--- src/rtl/id_decode_core_if.sv ---
// Bus between the ID stage and the decode core: instruction/PC in, writeback port in,
// register read data, destination select, control flags and branch/jump target out.
interface id_decode_core_if;
    logic [31:0] Instr;
    logic [31:0] Instr_PC_Plus4;
    logic [31:0] JumpRegValue;
    logic [4:0]  WriteReg;
    logic [31:0] WriteData;
    logic        Write;

    logic [31:0] DataA;
    logic [31:0] DataB;
    logic [31:0] DataC;
    logic [4:0]  DestReg;
    logic        Link;
    logic        RegDest;
    logic        Jump;
    logic        Branch;
    logic        MemRead;
    logic        MemWrite;
    logic        ALUSrc;
    logic        RegWrite;
    logic        JumpRegister;
    logic        SignOrZero;
    logic        Syscall;
    logic [5:0]  ALUControl;
    logic [31:0] AltPC;

    modport master (
        output Instr, Instr_PC_Plus4, JumpRegValue, WriteReg, WriteData, Write,
        input  DataA, DataB, DataC, DestReg, Link, RegDest, Jump, Branch, MemRead,
               MemWrite, ALUSrc, RegWrite, JumpRegister, SignOrZero, Syscall,
               ALUControl, AltPC
    );

    modport slave (
        input  Instr, Instr_PC_Plus4, JumpRegValue, WriteReg, WriteData, Write,
        output DataA, DataB, DataC, DestReg, Link, RegDest, Jump, Branch, MemRead,
               MemWrite, ALUSrc, RegWrite, JumpRegister, SignOrZero, Syscall,
               ALUControl, AltPC
    );
endinterface

--- src/rtl/id_decode_core.sv ---
// MIPS-style ID-stage core: 32x32 register file, instruction decode, destination
// select and branch/jump target. Everything except the register write is combinational.
module id_decode_core (
    input  logic             CLK,
    input  logic             RESET,
    id_decode_core_if.slave  bus
);
    logic [5:0]  op;
    logic [4:0]  rs;
    logic [4:0]  rt;
    logic [4:0]  rd;
    logic [5:0]  funct;
    logic [15:0] imm;

    assign op    = bus.Instr[31:26];
    assign rs    = bus.Instr[25:21];
    assign rt    = bus.Instr[20:16];
    assign rd    = bus.Instr[15:11];
    assign funct = bus.Instr[5:0];
    assign imm   = bus.Instr[15:0];

    logic       link, reg_dest, jump, branch, mem_read, mem_write;
    logic       alu_src, reg_write, jump_reg, sign_or_zero, syscall;
    logic [5:0] alu_ctrl;

    always_comb begin
        link         = 1'b0;
        reg_dest     = 1'b0;
        jump         = 1'b0;
        branch       = 1'b0;
        mem_read     = 1'b0;
        mem_write    = 1'b0;
        alu_src      = 1'b0;
        reg_write    = 1'b0;
        jump_reg     = 1'b0;
        sign_or_zero = 1'b0;
        syscall      = 1'b0;
        alu_ctrl     = 6'h00;
        case (op)
            6'h00: begin
                case (funct)
                    6'h00, 6'h02, 6'h03, 6'h04, 6'h06,
                    6'h20, 6'h21, 6'h22, 6'h23, 6'h24,
                    6'h25, 6'h26, 6'h27, 6'h2A, 6'h2B: begin
                        reg_dest     = 1'b1;
                        reg_write    = 1'b1;
                        alu_ctrl     = funct;
                        sign_or_zero = 1'b1;
                    end
                    6'h08: begin
                        jump         = 1'b1;
                        jump_reg     = 1'b1;
                        sign_or_zero = 1'b1;
                    end
                    6'h09: begin
                        jump         = 1'b1;
                        jump_reg     = 1'b1;
                        reg_dest     = 1'b1;
                        reg_write    = 1'b1;
                        alu_ctrl     = 6'h21;
                        sign_or_zero = 1'b1;
                    end
                    6'h0C: syscall = 1'b1;
                    default: ;
                endcase
            end
            6'h01: begin
                case (rt)
                    5'd0, 5'd1: begin
                        branch       = 1'b1;
                        sign_or_zero = 1'b1;
                    end
                    5'd16, 5'd17: begin
                        branch       = 1'b1;
                        link         = 1'b1;
                        reg_write    = 1'b1;
                        alu_ctrl     = 6'h21;
                        sign_or_zero = 1'b1;
                    end
                    default: ;
                endcase
            end
            6'h02: begin
                jump         = 1'b1;
                sign_or_zero = 1'b1;
            end
            6'h03: begin
                jump         = 1'b1;
                link         = 1'b1;
                reg_write    = 1'b1;
                alu_ctrl     = 6'h21;
                sign_or_zero = 1'b1;
            end
            6'h04, 6'h05, 6'h06, 6'h07: begin
                branch       = 1'b1;
                sign_or_zero = 1'b1;
            end
            // Logical immediates zero-extend; all other immediates sign-extend.
            6'h08, 6'h09, 6'h0A, 6'h0B, 6'h0C, 6'h0D, 6'h0E, 6'h0F: begin
                alu_src      = 1'b1;
                reg_write    = 1'b1;
                sign_or_zero = !(op == 6'h0C || op == 6'h0D || op == 6'h0E);
                case (op)
                    6'h08:   alu_ctrl = 6'h20;
                    6'h09:   alu_ctrl = 6'h21;
                    6'h0A:   alu_ctrl = 6'h2A;
                    6'h0B:   alu_ctrl = 6'h2B;
                    6'h0C:   alu_ctrl = 6'h24;
                    6'h0D:   alu_ctrl = 6'h25;
                    6'h0E:   alu_ctrl = 6'h26;
                    default: alu_ctrl = 6'h3F;
                endcase
            end
            6'h20, 6'h21, 6'h23, 6'h24, 6'h25: begin
                mem_read     = 1'b1;
                reg_write    = 1'b1;
                alu_src      = 1'b1;
                alu_ctrl     = 6'h21;
                sign_or_zero = 1'b1;
            end
            6'h28, 6'h29, 6'h2B: begin
                mem_write    = 1'b1;
                alu_src      = 1'b1;
                alu_ctrl     = 6'h21;
                sign_or_zero = 1'b1;
            end
            default: ;
        endcase
    end

    logic [4:0] dest_reg;
    assign dest_reg = reg_dest ? rd : (link ? 5'd31 : rt);

    logic [31:0] branch_off;
    assign branch_off = {{14{imm[15]}}, imm, 2'b00};

    always_comb begin
        if (jump_reg)
            bus.AltPC = bus.JumpRegValue;
        else if (jump)
            bus.AltPC = {bus.Instr_PC_Plus4[31:28], bus.Instr[25:0], 2'b00};
        else
            bus.AltPC = bus.Instr_PC_Plus4 + branch_off;
    end

    // No write-to-read bypass: reads see regs_q, which updates only at the edge.
    logic [31:0] regs_q [32];
    logic [31:0] regs_d [32];

    always_comb begin
        regs_d = regs_q;
        if (bus.Write && bus.WriteReg != 5'd0)
            regs_d[bus.WriteReg] = bus.WriteData;
    end

    always_ff @(posedge CLK or negedge RESET) begin
        if (!RESET) begin
            for (int i = 0; i < 32; i++)
                regs_q[i] <= 32'h0;
        end else begin
            regs_q <= regs_d;
        end
    end

    assign bus.DataA = (rs == 5'd0)       ? 32'h0 : regs_q[rs];
    assign bus.DataB = (rt == 5'd0)       ? 32'h0 : regs_q[rt];
    assign bus.DataC = (dest_reg == 5'd0) ? 32'h0 : regs_q[dest_reg];

    assign bus.DestReg      = dest_reg;
    assign bus.Link         = link;
    assign bus.RegDest      = reg_dest;
    assign bus.Jump         = jump;
    assign bus.Branch       = branch;
    assign bus.MemRead      = mem_read;
    assign bus.MemWrite     = mem_write;
    assign bus.ALUSrc       = alu_src;
    assign bus.RegWrite     = reg_write;
    assign bus.JumpRegister = jump_reg;
    assign bus.SignOrZero   = sign_or_zero;
    assign bus.Syscall      = syscall;
    assign bus.ALUControl   = alu_ctrl;
endmodule

--- src/flat_wrapper.sv ---
// flat-port wrapper written by rule: the top's interface ports become plain ports
module id_decode_core_flat 
  (CLK, RESET, bus_Instr, bus_Instr_PC_Plus4, bus_JumpRegValue, bus_WriteReg, bus_WriteData, bus_Write, bus_DataA, bus_DataB, bus_DataC, bus_DestReg, bus_Link, bus_RegDest, bus_Jump, bus_Branch, bus_MemRead, bus_MemWrite, bus_ALUSrc, bus_RegWrite, bus_JumpRegister, bus_SignOrZero, bus_Syscall, bus_ALUControl, bus_AltPC);
  id_decode_core_if bus_i ();
  input  logic CLK;
  input  logic RESET;
  input wire logic [$bits(bus_i.Instr)-1:0] bus_Instr;
  input wire logic [$bits(bus_i.Instr_PC_Plus4)-1:0] bus_Instr_PC_Plus4;
  input wire logic [$bits(bus_i.JumpRegValue)-1:0] bus_JumpRegValue;
  input wire logic [$bits(bus_i.WriteReg)-1:0] bus_WriteReg;
  input wire logic [$bits(bus_i.WriteData)-1:0] bus_WriteData;
  input wire logic [$bits(bus_i.Write)-1:0] bus_Write;
  output wire logic [$bits(bus_i.DataA)-1:0] bus_DataA;
  output wire logic [$bits(bus_i.DataB)-1:0] bus_DataB;
  output wire logic [$bits(bus_i.DataC)-1:0] bus_DataC;
  output wire logic [$bits(bus_i.DestReg)-1:0] bus_DestReg;
  output wire logic [$bits(bus_i.Link)-1:0] bus_Link;
  output wire logic [$bits(bus_i.RegDest)-1:0] bus_RegDest;
  output wire logic [$bits(bus_i.Jump)-1:0] bus_Jump;
  output wire logic [$bits(bus_i.Branch)-1:0] bus_Branch;
  output wire logic [$bits(bus_i.MemRead)-1:0] bus_MemRead;
  output wire logic [$bits(bus_i.MemWrite)-1:0] bus_MemWrite;
  output wire logic [$bits(bus_i.ALUSrc)-1:0] bus_ALUSrc;
  output wire logic [$bits(bus_i.RegWrite)-1:0] bus_RegWrite;
  output wire logic [$bits(bus_i.JumpRegister)-1:0] bus_JumpRegister;
  output wire logic [$bits(bus_i.SignOrZero)-1:0] bus_SignOrZero;
  output wire logic [$bits(bus_i.Syscall)-1:0] bus_Syscall;
  output wire logic [$bits(bus_i.ALUControl)-1:0] bus_ALUControl;
  output wire logic [$bits(bus_i.AltPC)-1:0] bus_AltPC;
  assign bus_i.Instr = bus_Instr;
  assign bus_i.Instr_PC_Plus4 = bus_Instr_PC_Plus4;
  assign bus_i.JumpRegValue = bus_JumpRegValue;
  assign bus_i.WriteReg = bus_WriteReg;
  assign bus_i.WriteData = bus_WriteData;
  assign bus_i.Write = bus_Write;
  assign bus_DataA = bus_i.DataA;
  assign bus_DataB = bus_i.DataB;
  assign bus_DataC = bus_i.DataC;
  assign bus_DestReg = bus_i.DestReg;
  assign bus_Link = bus_i.Link;
  assign bus_RegDest = bus_i.RegDest;
  assign bus_Jump = bus_i.Jump;
  assign bus_Branch = bus_i.Branch;
  assign bus_MemRead = bus_i.MemRead;
  assign bus_MemWrite = bus_i.MemWrite;
  assign bus_ALUSrc = bus_i.ALUSrc;
  assign bus_RegWrite = bus_i.RegWrite;
  assign bus_JumpRegister = bus_i.JumpRegister;
  assign bus_SignOrZero = bus_i.SignOrZero;
  assign bus_Syscall = bus_i.Syscall;
  assign bus_ALUControl = bus_i.ALUControl;
  assign bus_AltPC = bus_i.AltPC;
  id_decode_core u_core (.CLK(CLK), .RESET(RESET), .bus(bus_i));
endmodule
--- config.mk ---
export PLATFORM = asap7
export DESIGN_NAME = id_decode_core_flat
export DESIGN_NICKNAME = d
export VERILOG_FILES = /design/src/rtl/id_decode_core_if.sv /design/src/rtl/id_decode_core.sv /design/src/flat_wrapper.sv
export SDC_FILE = /design/constraint.sdc
export NUM_CORES = 2
export LEC_CHECK = 0
export ABC_AREA = 0
export BUFFER_PORTS_ARGS = -buffer_cell BUFx2_ASAP7_75t_R
export CORE_UTILIZATION = 44
export CORNER = WC
export DETAILED_ROUTE_END_ITERATION = 10
export SLEW_MARGIN = 30
export SYNTH_ARGS = -nofsm -noshare
export SYNTH_HDL_FRONTEND = slang
export SYNTH_SLANG_ARGS = --single-unit
--- constraint.sdc ---
# times in ps, capacitances in fF
create_clock -name CLK -period 1655 [get_ports CLK]
set_clock_uncertainty 5 [all_clocks]
set_input_delay 248.25 -clock CLK [delete_from_list [all_inputs] [get_ports CLK]]
set_output_delay 248.25 -clock CLK [all_outputs]
set_load 2 [all_outputs]
--- asap7_excerpts/config.mk ---
# Some lines of asap7/config.mk
# A value set with ?= is a default, which the design's own settings replace.
export DONT_USE_CELLS          = *x1p*_ASAP7* *xp*_ASAP7*
export DONT_USE_CELLS          += SDF* ICG*
export IO_PLACER_H             ?= M4
export IO_PLACER_V             ?= M5
export PLACE_DENSITY ?= 0.60
export MIN_ROUTING_LAYER       ?= M2
export MIN_CLK_ROUTING_LAYER   ?= M4
export MAX_ROUTING_LAYER       ?= M7
--- asap7_excerpts/tech.lef ---
# Some lines of asap7/lef/asap7_tech_1x_201209.lef
LAYER M1
  TYPE ROUTING ;
  DIRECTION VERTICAL ;
  PITCH 0.036 ;
  WIDTH 0.018 ;
END M1
LAYER M2
  TYPE ROUTING ;
  DIRECTION HORIZONTAL ;
  WIDTH 0.018 ;
  PITCH 0.045 0.036 ;
END M2
LAYER M3
  TYPE ROUTING ;
  DIRECTION VERTICAL ;
  PITCH 0.036 ;
  WIDTH 0.018 ;
END M3
LAYER M4
  TYPE ROUTING ;
  DIRECTION HORIZONTAL ;
  PITCH 0.048 ;
  WIDTH 0.024 ;
END M4
LAYER M5
  TYPE ROUTING ;
  DIRECTION VERTICAL ;
  PITCH 0.048 ;
  WIDTH 0.024 ;
END M5
LAYER M6
  TYPE ROUTING ;
  DIRECTION HORIZONTAL ;
  PITCH 0.064 ;
  WIDTH 0.032 ;
END M6
LAYER M7
  TYPE ROUTING ;
  DIRECTION VERTICAL ;
  PITCH 0.064 ;
  WIDTH 0.032 ;
  TYPE ROUTING ;
  DIRECTION VERTICAL ;
END M7
# Some lines of asap7/lef/asap7sc7p5t_28_R_1x_220121a.lef
SITE asap7sc7p5t
  CLASS CORE ;
  SIZE 0.054 BY 0.270 ;
END asap7sc7p5t
--- asap7_excerpts/setRC.tcl ---
# Some lines of asap7/setRC.tcl
# Resistance in kohm and capacitance in fF, per um of wire. Final timing uses extracted values instead.
set_layer_rc -layer M2 -resistance 4.62311E-02 -capacitance 1.84542E-01
set_layer_rc -layer M3 -resistance 3.63251E-02 -capacitance 1.53955E-01
set_layer_rc -layer M4 -resistance 2.03083E-02 -capacitance 1.89434E-01
set_layer_rc -layer M5 -resistance 1.93005E-02 -capacitance 1.71593E-01
set_layer_rc -layer M6 -resistance 1.18619E-02 -capacitance 1.76146E-01
set_layer_rc -layer M7 -resistance 1.25311E-02 -capacitance 1.47030E-01
set_wire_rc -signal -resistance 3.23151E-02 -capacitance 1.73323E-01
set_wire_rc -clock -resistance 5.13971E-02 -capacitance 1.44549E-01
--- asap7_excerpts/cells.lib ---
/* An excerpt, not the whole library; the values are those that the flow read. Cells: for some kinds
   of gate, the type with the most total area after synthesis. Some cells of the worst setup path
   after layout are included. Delay tables are given for some arcs of that path. All files have the
   units and conditions of the first. Everything else is left out. */
/* asap7/lib/NLDM/asap7sc7p5t_AO_RVT_SS_nldm_211120.lib.gz */
library (asap7sc7p5t_AO_RVT_SS_nldm_211120) {
  delay_model : table_lookup;
  capacitive_load_unit (1,ff);
  leakage_power_unit : "1pW";
  time_unit : "1ps";
  voltage_unit : "1V";
  nom_temperature : 100;
  nom_voltage : 0.63;
  operating_conditions (PVT_0P63V_100C) {
    process : 1;
    temperature : 100;
    voltage : 0.63;
  }
  lu_table_template (delay_template_7x7_x1) {
    variable_1 : input_net_transition;
    variable_2 : total_output_net_capacitance;
  }
  cell (AO21x1_ASAP7_75t_R) {
    area : 0.08748;
    leakage_power () {
      value : 1595.57;
    }
    pin (Y) {
      direction : output;
      function : "(A1 * A2) + (B)";
    }
    pin (A1) {
      direction : input;
      capacitance : 0.514506;
      rise_capacitance : 0.514506;
      fall_capacitance : 0.50706;
    }
    pin (A2) {
      direction : input;
      capacitance : 0.528252;
      rise_capacitance : 0.528014;
      fall_capacitance : 0.528252;
    }
    pin (B) {
      direction : input;
      capacitance : 0.529141;
      rise_capacitance : 0.525341;
      fall_capacitance : 0.529141;
    }
  }
  cell (AOI211x1_ASAP7_75t_R) {
    area : 0.17496;
    pin (Y) {
      direction : output;
      function : "(!A1 * !B * !C) + (!A2 * !B * !C)";
      timing () {
        related_pin : "A2";
        timing_sense : negative_unate;
        timing_type : combinational;
        cell_fall (delay_template_7x7_x1) {
          index_1 ("5, 10, 20, 40, 80, 160, 320");
          index_2 ("0.72, 1.44, 2.88, 5.76, 11.52, 23.04, 46.08");
          values ( \
            "20.693, 27.2204, 40.0144, 65.2986, 115.621, 216.016, 416.65", \
            "22.1795, 28.7301, 41.5205, 66.8156, 117.127, 217.537, 418.15", \
            "25.3933, 31.9977, 44.7883, 70.1771, 120.42, 220.757, 421.344", \
            "32.2798, 38.9052, 51.6994, 76.8489, 127.073, 227.343, 427.948", \
            "43.2358, 51.6039, 65.8534, 91.2087, 141.285, 241.168, 441.396", \
            "58.7944, 70.0529, 88.9804, 119.217, 169.525, 268.992, 468.381", \
            "81.6399, 96.4363, 121.472, 161.223, 224.27, 324.344, 524.703" \
          );
        }
      }
    }
    pin (A1) {
      direction : input;
      capacitance : 0.760731;
      rise_capacitance : 0.758134;
      fall_capacitance : 0.760731;
    }
    pin (A2) {
      direction : input;
      capacitance : 0.842862;
      rise_capacitance : 0.833361;
      fall_capacitance : 0.842862;
    }
    pin (B) {
      direction : input;
      capacitance : 0.820116;
      rise_capacitance : 0.811382;
      fall_capacitance : 0.820116;
    }
    pin (C) {
      direction : input;
      capacitance : 0.904409;
      rise_capacitance : 0.904409;
      fall_capacitance : 0.901558;
    }
  }
}
/* asap7/lib/NLDM/asap7sc7p5t_INVBUF_RVT_SS_nldm_220122.lib.gz */
library (asap7sc7p5t_INVBUF_RVT_SS_nldm_211120) {
  lu_table_template (delay_template_7x7_x1) {
    variable_1 : input_net_transition;
    variable_2 : total_output_net_capacitance;
  }
  cell (BUFx2_ASAP7_75t_R) {
    area : 0.0729;
    leakage_power () {
      value : 1885.9;
    }
    pin (Y) {
      direction : output;
      function : "A";
    }
    pin (A) {
      direction : input;
      capacitance : 0.5065;
      rise_capacitance : 0.5065;
      fall_capacitance : 0.506375;
    }
  }
  cell (BUFx6f_ASAP7_75t_R) {
    area : 0.1458;
    pin (Y) {
      direction : output;
      function : "A";
      timing () {
        related_pin : "A";
        timing_sense : positive_unate;
        timing_type : combinational;
        cell_rise (delay_template_7x7_x1) {
          index_1 ("5, 10, 20, 40, 80, 160, 320");
          index_2 ("2.88, 5.76, 11.52, 23.04, 46.08, 92.16, 184.32");
          values ( \
            "20.5335, 24.3213, 31.0418, 43.7513, 68.6791, 118.332, 217.476", \
            "22.4354, 26.2877, 32.9521, 45.683, 70.6435, 120.283, 219.439", \
            "26.0903, 29.8465, 36.5101, 49.2132, 74.2049, 123.891, 223.056", \
            "32.6793, 36.4116, 43.1712, 55.8653, 80.8319, 130.511, 229.672", \
            "41.9632, 45.89, 52.7456, 65.4894, 90.5078, 140.126, 239.295", \
            "55.0518, 59.2984, 66.3618, 79.146, 104.113, 153.693, 252.871", \
            "72.2747, 77.3622, 84.9622, 97.9026, 122.668, 172.183, 271.924" \
          );
        }
      }
    }
    pin (A) {
      direction : input;
      capacitance : 1.11924;
      rise_capacitance : 1.11924;
      fall_capacitance : 1.11802;
    }
  }
}
/* asap7/lib/NLDM/asap7sc7p5t_SEQ_RVT_SS_nldm_220123.lib */
library (asap7sc7p5t_SEQ_RVT_SS_nldm_220123) {
  cell (DFFASRHQNx1_ASAP7_75t_R) {
    area : 0.37908;
    leakage_power () {
      value : 4004.39;
    }
    pin (QN) {
      direction : output;
      function : "IQN";
    }
    pin (CLK) {
      direction : input;
      capacitance : 0.433982;
      rise_capacitance : 0.433982;
      fall_capacitance : 0.433396;
    }
    pin (D) {
      direction : input;
      capacitance : 0.527811;
      rise_capacitance : 0.527811;
      fall_capacitance : 0.521693;
    }
    pin (RESETN) {
      direction : input;
      capacitance : 0.704025;
      rise_capacitance : 0.704025;
      fall_capacitance : 0.701066;
    }
    pin (SETN) {
      direction : input;
      capacitance : 1.02641;
      rise_capacitance : 1.02641;
      fall_capacitance : 1.0259;
    }
    ff (IQN,IQNN) {
      clear : "!SETN";
      clocked_on : "CLK";
      next_state : "!D";
      preset : "!RESETN";
    }
  }
}
/* asap7/lib/NLDM/asap7sc7p5t_SIMPLE_RVT_SS_nldm_211120.lib.gz */
library (asap7sc7p5t_SIMPLE_RVT_SS_nldm_211120) {
  lu_table_template (delay_template_7x7_x1) {
    variable_1 : input_net_transition;
    variable_2 : total_output_net_capacitance;
  }
  cell (NOR2x1_ASAP7_75t_R) {
    area : 0.08748;
    leakage_power () {
      value : 1352.53;
    }
    pin (Y) {
      direction : output;
      function : "(!A * !B)";
    }
    pin (A) {
      direction : input;
      capacitance : 0.940205;
      rise_capacitance : 0.913092;
      fall_capacitance : 0.940205;
    }
    pin (B) {
      direction : input;
      capacitance : 0.955654;
      rise_capacitance : 0.955654;
      fall_capacitance : 0.953931;
    }
  }
  cell (OR5x1_ASAP7_75t_R) {
    area : 0.11664;
    pin (Y) {
      direction : output;
      function : "(A) + (B) + (C) + (D) + (E)";
      timing () {
        related_pin : "E";
        timing_sense : positive_unate;
        timing_type : combinational;
        cell_fall (delay_template_7x7_x1) {
          index_1 ("5, 10, 20, 40, 80, 160, 320");
          index_2 ("0.72, 1.44, 2.88, 5.76, 11.52, 23.04, 46.08");
          values ( \
            "70.6392, 77.7301, 88.9244, 106.953, 137.914, 195.008, 306.718", \
            "71.802, 78.8959, 90.0949, 108.141, 139.049, 196.184, 307.888", \
            "73.7134, 80.7947, 91.9709, 110.042, 140.961, 198.074, 309.776", \
            "76.7967, 83.8743, 95.0801, 113.129, 144.065, 201.161, 312.884", \
            "81.9727, 89.0235, 100.183, 118.266, 149.24, 206.321, 318.036", \
            "88.1221, 95.5176, 107.078, 125.597, 156.849, 214.146, 325.878", \
            "95.083, 102.879, 114.881, 134.086, 166.15, 224.027, 336.241" \
          );
        }
      }
    }
    pin (A) {
      direction : input;
      capacitance : 0.483058;
      rise_capacitance : 0.483058;
      fall_capacitance : 0.480976;
    }
    pin (B) {
      direction : input;
      capacitance : 0.434739;
      rise_capacitance : 0.428503;
      fall_capacitance : 0.434739;
    }
    pin (C) {
      direction : input;
      capacitance : 0.433194;
      rise_capacitance : 0.425076;
      fall_capacitance : 0.433194;
    }
    pin (D) {
      direction : input;
      capacitance : 0.434474;
      rise_capacitance : 0.424912;
      fall_capacitance : 0.434474;
    }
    pin (E) {
      direction : input;
      capacitance : 0.47167;
      rise_capacitance : 0.461119;
      fall_capacitance : 0.47167;
    }
  }
}
Use of the excerpt's cells after synthesis
{ "synth_cell_usage": {"columns": ["cell_type", "count", "area_um2"], "rows": [
  ["DFFASRHQNx1", 992, 376.047],
  ["AO21x1", 2131, 186.420],
  ["NOR2x1", 1075, 94.041],
  ["BUFx2", 1020, 74.358],
  ["AOI211x1", 88, 15.396],
  ["OR5x1", 25, 2.916],
  ["BUFx6f", 2, 0.292],
  ["other types (36)", 3922, 379.692],
  ["total", 9255, 1129.163]
]} }

Worst setup path after layout, arc by arc
Loads are pin plus wire capacitance. Wire resistance can move a delay away from a plain table lookup.
{ "layout_path_start": {"path_kind": "input to output", "port_arrival_ps": 248.2} }
{ "layout_path_arcs": {"columns": ["cell_type", "pins", "edge_in_out", "wire_delay_in_ps", "in_slew_ps", "load_cap_fF", "cell_delay_ps"], "rows": [
  ["BUFx2", "A->Y", "fall->fall", 0.0, 0.1, 3.63, 32.6],
  ["OR4x1", "C->Y", "fall->fall", 0.4, 26.2, 3.69, 80.6],
  ["OR3x1", "C->Y", "fall->fall", 0.5, 54.0, 4.23, 73.7],
  ["OR2x2", "B->Y", "fall->fall", 0.7, 56.5, 4.66, 59.6],
  ["OR3x2", "C->Y", "fall->fall", 0.5, 35.6, 20.92, 111.8],
  ["NAND2x2", "A->Y", "fall->rise", 3.3, 134.0, 25.39, 136.7],
  ["BUFx6f", "A->Y", "rise->rise", 2.7, 215.6, 16.37, 75.9],
  ["BUFx16f", "A->Y", "rise->rise", 7.0, 56.6, 32.64, 46.4],
  ["BUFx16f", "A->Y", "rise->rise", 15.4, 65.2, 24.30, 47.5],
  ["AOI211x1", "A2->Y", "rise->fall", 11.0, 49.3, 0.56, 33.2],
  ["OR5x1", "E->Y", "fall->fall", 0.0, 50.8, 0.92, 80.2],
  ["AND3x1", "C->Y", "fall->fall", 0.1, 31.0, 0.59, 30.4],
  ["OR3x1", "C->Y", "fall->fall", 0.0, 16.0, 3.99, 65.2],
  ["BUFx2", "A->Y", "fall->fall", 1.9, 53.8, 2.31, 46.6]
]} }
{ "layout_capture": {"t_arrival_ps": 1212.7, "required_time_ps": 1401.8, "slack_ps": 189.0} }

==> run metrics <==
status complete, no violations; Worst Setup Path Type in -> out; global-route wire length before repair 57100 um; Async SR Flop Fraction 1.00; die width 52.7 um; Placement Setup Slack 217 ps; M3 Wirelength 20200 um; Gate Count Post-Synth 9255; DRT iter0 DRCs 3183; M4 wire length 6960 um; Primary FF master, synth DFFASRHQNx1; Worst Hold Launch u_core.regs_q[602]$_DFFE_PN0P_; vias in the first global route 81.4k; Top delay family on crit path simple AND/OR/NAND/NOR gates; All-Layer GR Usage 0.172; Antenna diodes 0; CTS tree done; Post-Route WL 41700 um; Pre-Repair DR Iteration Count 6; Die H 52.7 um; Leak 11600 nW; worst vdd ir 1010 uV; average cell area after synthesis 0.122 sq um; Top reg by flops u_core.regs_q; CTS clk-pin slew, worst paths 22 ps; Slew @ Worst Pin 261 ps; Slew Limit Fails 0; Initial Util 0.442; Syn-to-layout area delta 8.07%; setup TNS 0 ps; critical path, cell by cell BUFx2, OR4x1, OR3x1, OR2x2, OR3x2, NAND2x2, BUFx6f, BUFx16f, BUFx16f, AOI211x1, OR5x1, AND3x1, OR3x1, BUFx2; synth warn 1; clk root buf BUFx16f; Hold Crit Depth 2; # port buffers 285; setup repair after global routing missed its margin no; crit end category primary output; Buf/Inv on CP 5; worst reg2reg endpoint u_core.regs_q[532]$_DFFE_PN0P_; maximum clock insertion buffer count 3; DR vias/cell 9.47; RD Place Congestion 0.596; Core Area 0.00255 sq mm; worst reg2reg startpoint u_core.regs_q[532]$_DFFE_PN0P_; # hold bufs at CTS 0; DIE AREA 0.00277 sq mm; DP Wirelength 25800 um; via count 99.6k; sequential cell area fraction in the yosys report 0.333; largest net degree at the start of global routing 92; max reg flops 992; slowest cell on the critical path NAND2x2; Worst Path Required 1402 ps; Tcrit/Tclk final 0.886; Critical Path Max Stage Delay 137 ps; Worst Path Arrival 1213 ps; flip-flop and latch count after synthesis 992; clock latency on the worst-skew pair 132 ps; share of cells above drive strength 1 0.223; # nets final 10.0k; CTS H-tree depth 3; Top Registers u_core.regs_q: 992 flops; flop2flop setup slack 1442 ps; GRT overflow 0; Slew HR 0.186; worst hold path endpoint u_core.regs_q[602]$_DFFE_PN0P_; Yosys cell types 43; Max Fanout on Critical Path 35; TritonCTS Sinks 992; Min-Delay Path Class reg -> reg; Max Fclk 682 MHz; clock buffer count from CTS 66; M2 Wirelength 13200 um; setup bufs post-CTS 0; minimum clock period 1466 ps; DRC 0; Routed Antenna Nets 0; Post-Syn Area 0.00113 sq mm; PostCTS Resize Cnt 0; Rows 187; # IOs 286; Max Cap Violations 0; final setup fails 0; WL/cell 3.97 um; startpoint type of the worst setup path input pin; R2R depth 2; PwrDens 1870 mW/mm^2; total power 2.29 mW; setup slack after layout 189 ps; Fin. Hold Viols 0; Fill cells 13.5k
per-layer routing:
layer	up-vias	part of all wire	track usage
M1	32700	-	-
M3	9981	0.48	0.354
M4	951	0.17	0.0655
M7	-	0.000096	0.000158
M6	4	0.00029	0.0000664
M2	55900	0.32	0.390
M5	16	0.031	0.0323
worst reg2reg max path, delay by kind of cell (launching register included):
| kind | cells | stage delay [ps] |
|---|---|---|
| AOI/OAI and AO/OA | 1 | 30 |
| and+or+nand+nor | 1 | 27 |
| DFF | 1 | 124 |
metrics by stage:
step	area (sq um)	instances	hold WS, ps	utilization
after CTS	1200	10400	107	0.470
after floorplan	1170	10200	104	-
final	1220	10500	108	0.478
after detailed placement	1160	10300	106	0.456
after global placement	1160	10300	108	0.453
after global routing	1220	10500	102	0.478
cells in the final DEF, fill, tap and decap left out, drive strengths merged:
cell type and n:
AO21 2131, NOR2 1075, DFFASRHQN 992, TIEHI 992, BUF 732, OA211 603
NAND2 597, AND2 530, AND3 495, INV 429, OR3 336, AO221 223
OA21 170, AOI21 129, AO32 91, AOI211 88, OAI21 65, OR2 35
XOR2 33, OAI22 26, OR5 25, AND4 21, XNOR2 19, AOI22 17
OA22 15, OA221 14, OR4 13, OA33 12, MAJ 12, AND5 6
AOI221 6, AO22 5, NAND3 4, AO211 2, AO31 2, FA 1
logic make-up (layout without fill, tap and decap cells):
group / Yosys count / after routing / share of synthesized area
AOI/OAI and AO/OA: 3599 / 3599 / 0.329
and+or+nand+nor: 3137 / 3137 / 0.245
buffers and inverters: 1461 / 1161 / 0.0842
DFF: 992 / 992 / 0.333
xor gates and xnor gates: 52 / 52 / 0.00739
adders and majority gates: 13 / 13 / 0.00158
other: 1 / 992 / 0.0000387
where the power goes:
part / total, mW / switching [mW] / internal, mW / leakage (nW)
registers: 0.880 / 0.179 / 0.698 / 2570
logic: 0.823 / 0.360 / 0.454 / 8280
clock network: 0.583 / 0.220 / 0.362 / 774
area by class of cell:
| cell class | instances | area, sq um | area share |
|---|---|---|---|
| tie cells | 992 | 43.4 | 0.0356 |
| well taps | 563 | 16.4 | 0.0135 |
| clock inverters | 16 | 1.52 | 0.00124 |
| clock buffers | 101 | 34.0 | 0.0278 |
| multi-input cells | 6801 | 658 | 0.539 |
| inverters | 413 | 18.6 | 0.0152 |
| flip-flops and latches | 992 | 376 | 0.308 |
| repair buffers | 631 | 72.3 | 0.0592 |
worst max path at each step:
stage / endpoint / slack (ps) / cells past startpoint / startpoint
finish: bus_DataC[27] / 189 / 14 / bus_Instr[28]
global route: bus_DataC[12] / 182 / 13 / bus_Instr[28]
CTS: bus_DataC[12] / 210 / 13 / bus_Instr[28]
detailed placement: bus_DataC[12] / 217 / 13 / bus_Instr[28]
global placement: bus_DataC[12] / 224 / 13 / bus_Instr[28]
floorplan: bus_DataC[23] / 572 / 14 / bus_Instr[2]
cell usage after synthesis (all sizes together), types with 19 or more instances:
cell       count  area (sq um)
AO21        2131           186
NOR2        1075          94.0
BUF         1048          77.0
DFFASRHQN    992           376
OA211        603          70.3
NAND2        597          52.4
AND2         530          46.4
AND3         495          43.3
INV          413          18.1
OR3          336          29.4
AO221        223          32.5
OA21         170          17.4
AOI21        129          15.0
AO32          91          10.6
AOI211        88          15.4
OAI21         65          7.58
OR2           35          3.06
XOR2          33          5.29
OAI22         26          3.79
OR5           25          2.92
AND4          21          2.14
XNOR2         19          3.05
Note: power is estimated with default switching activity, not from simulation.
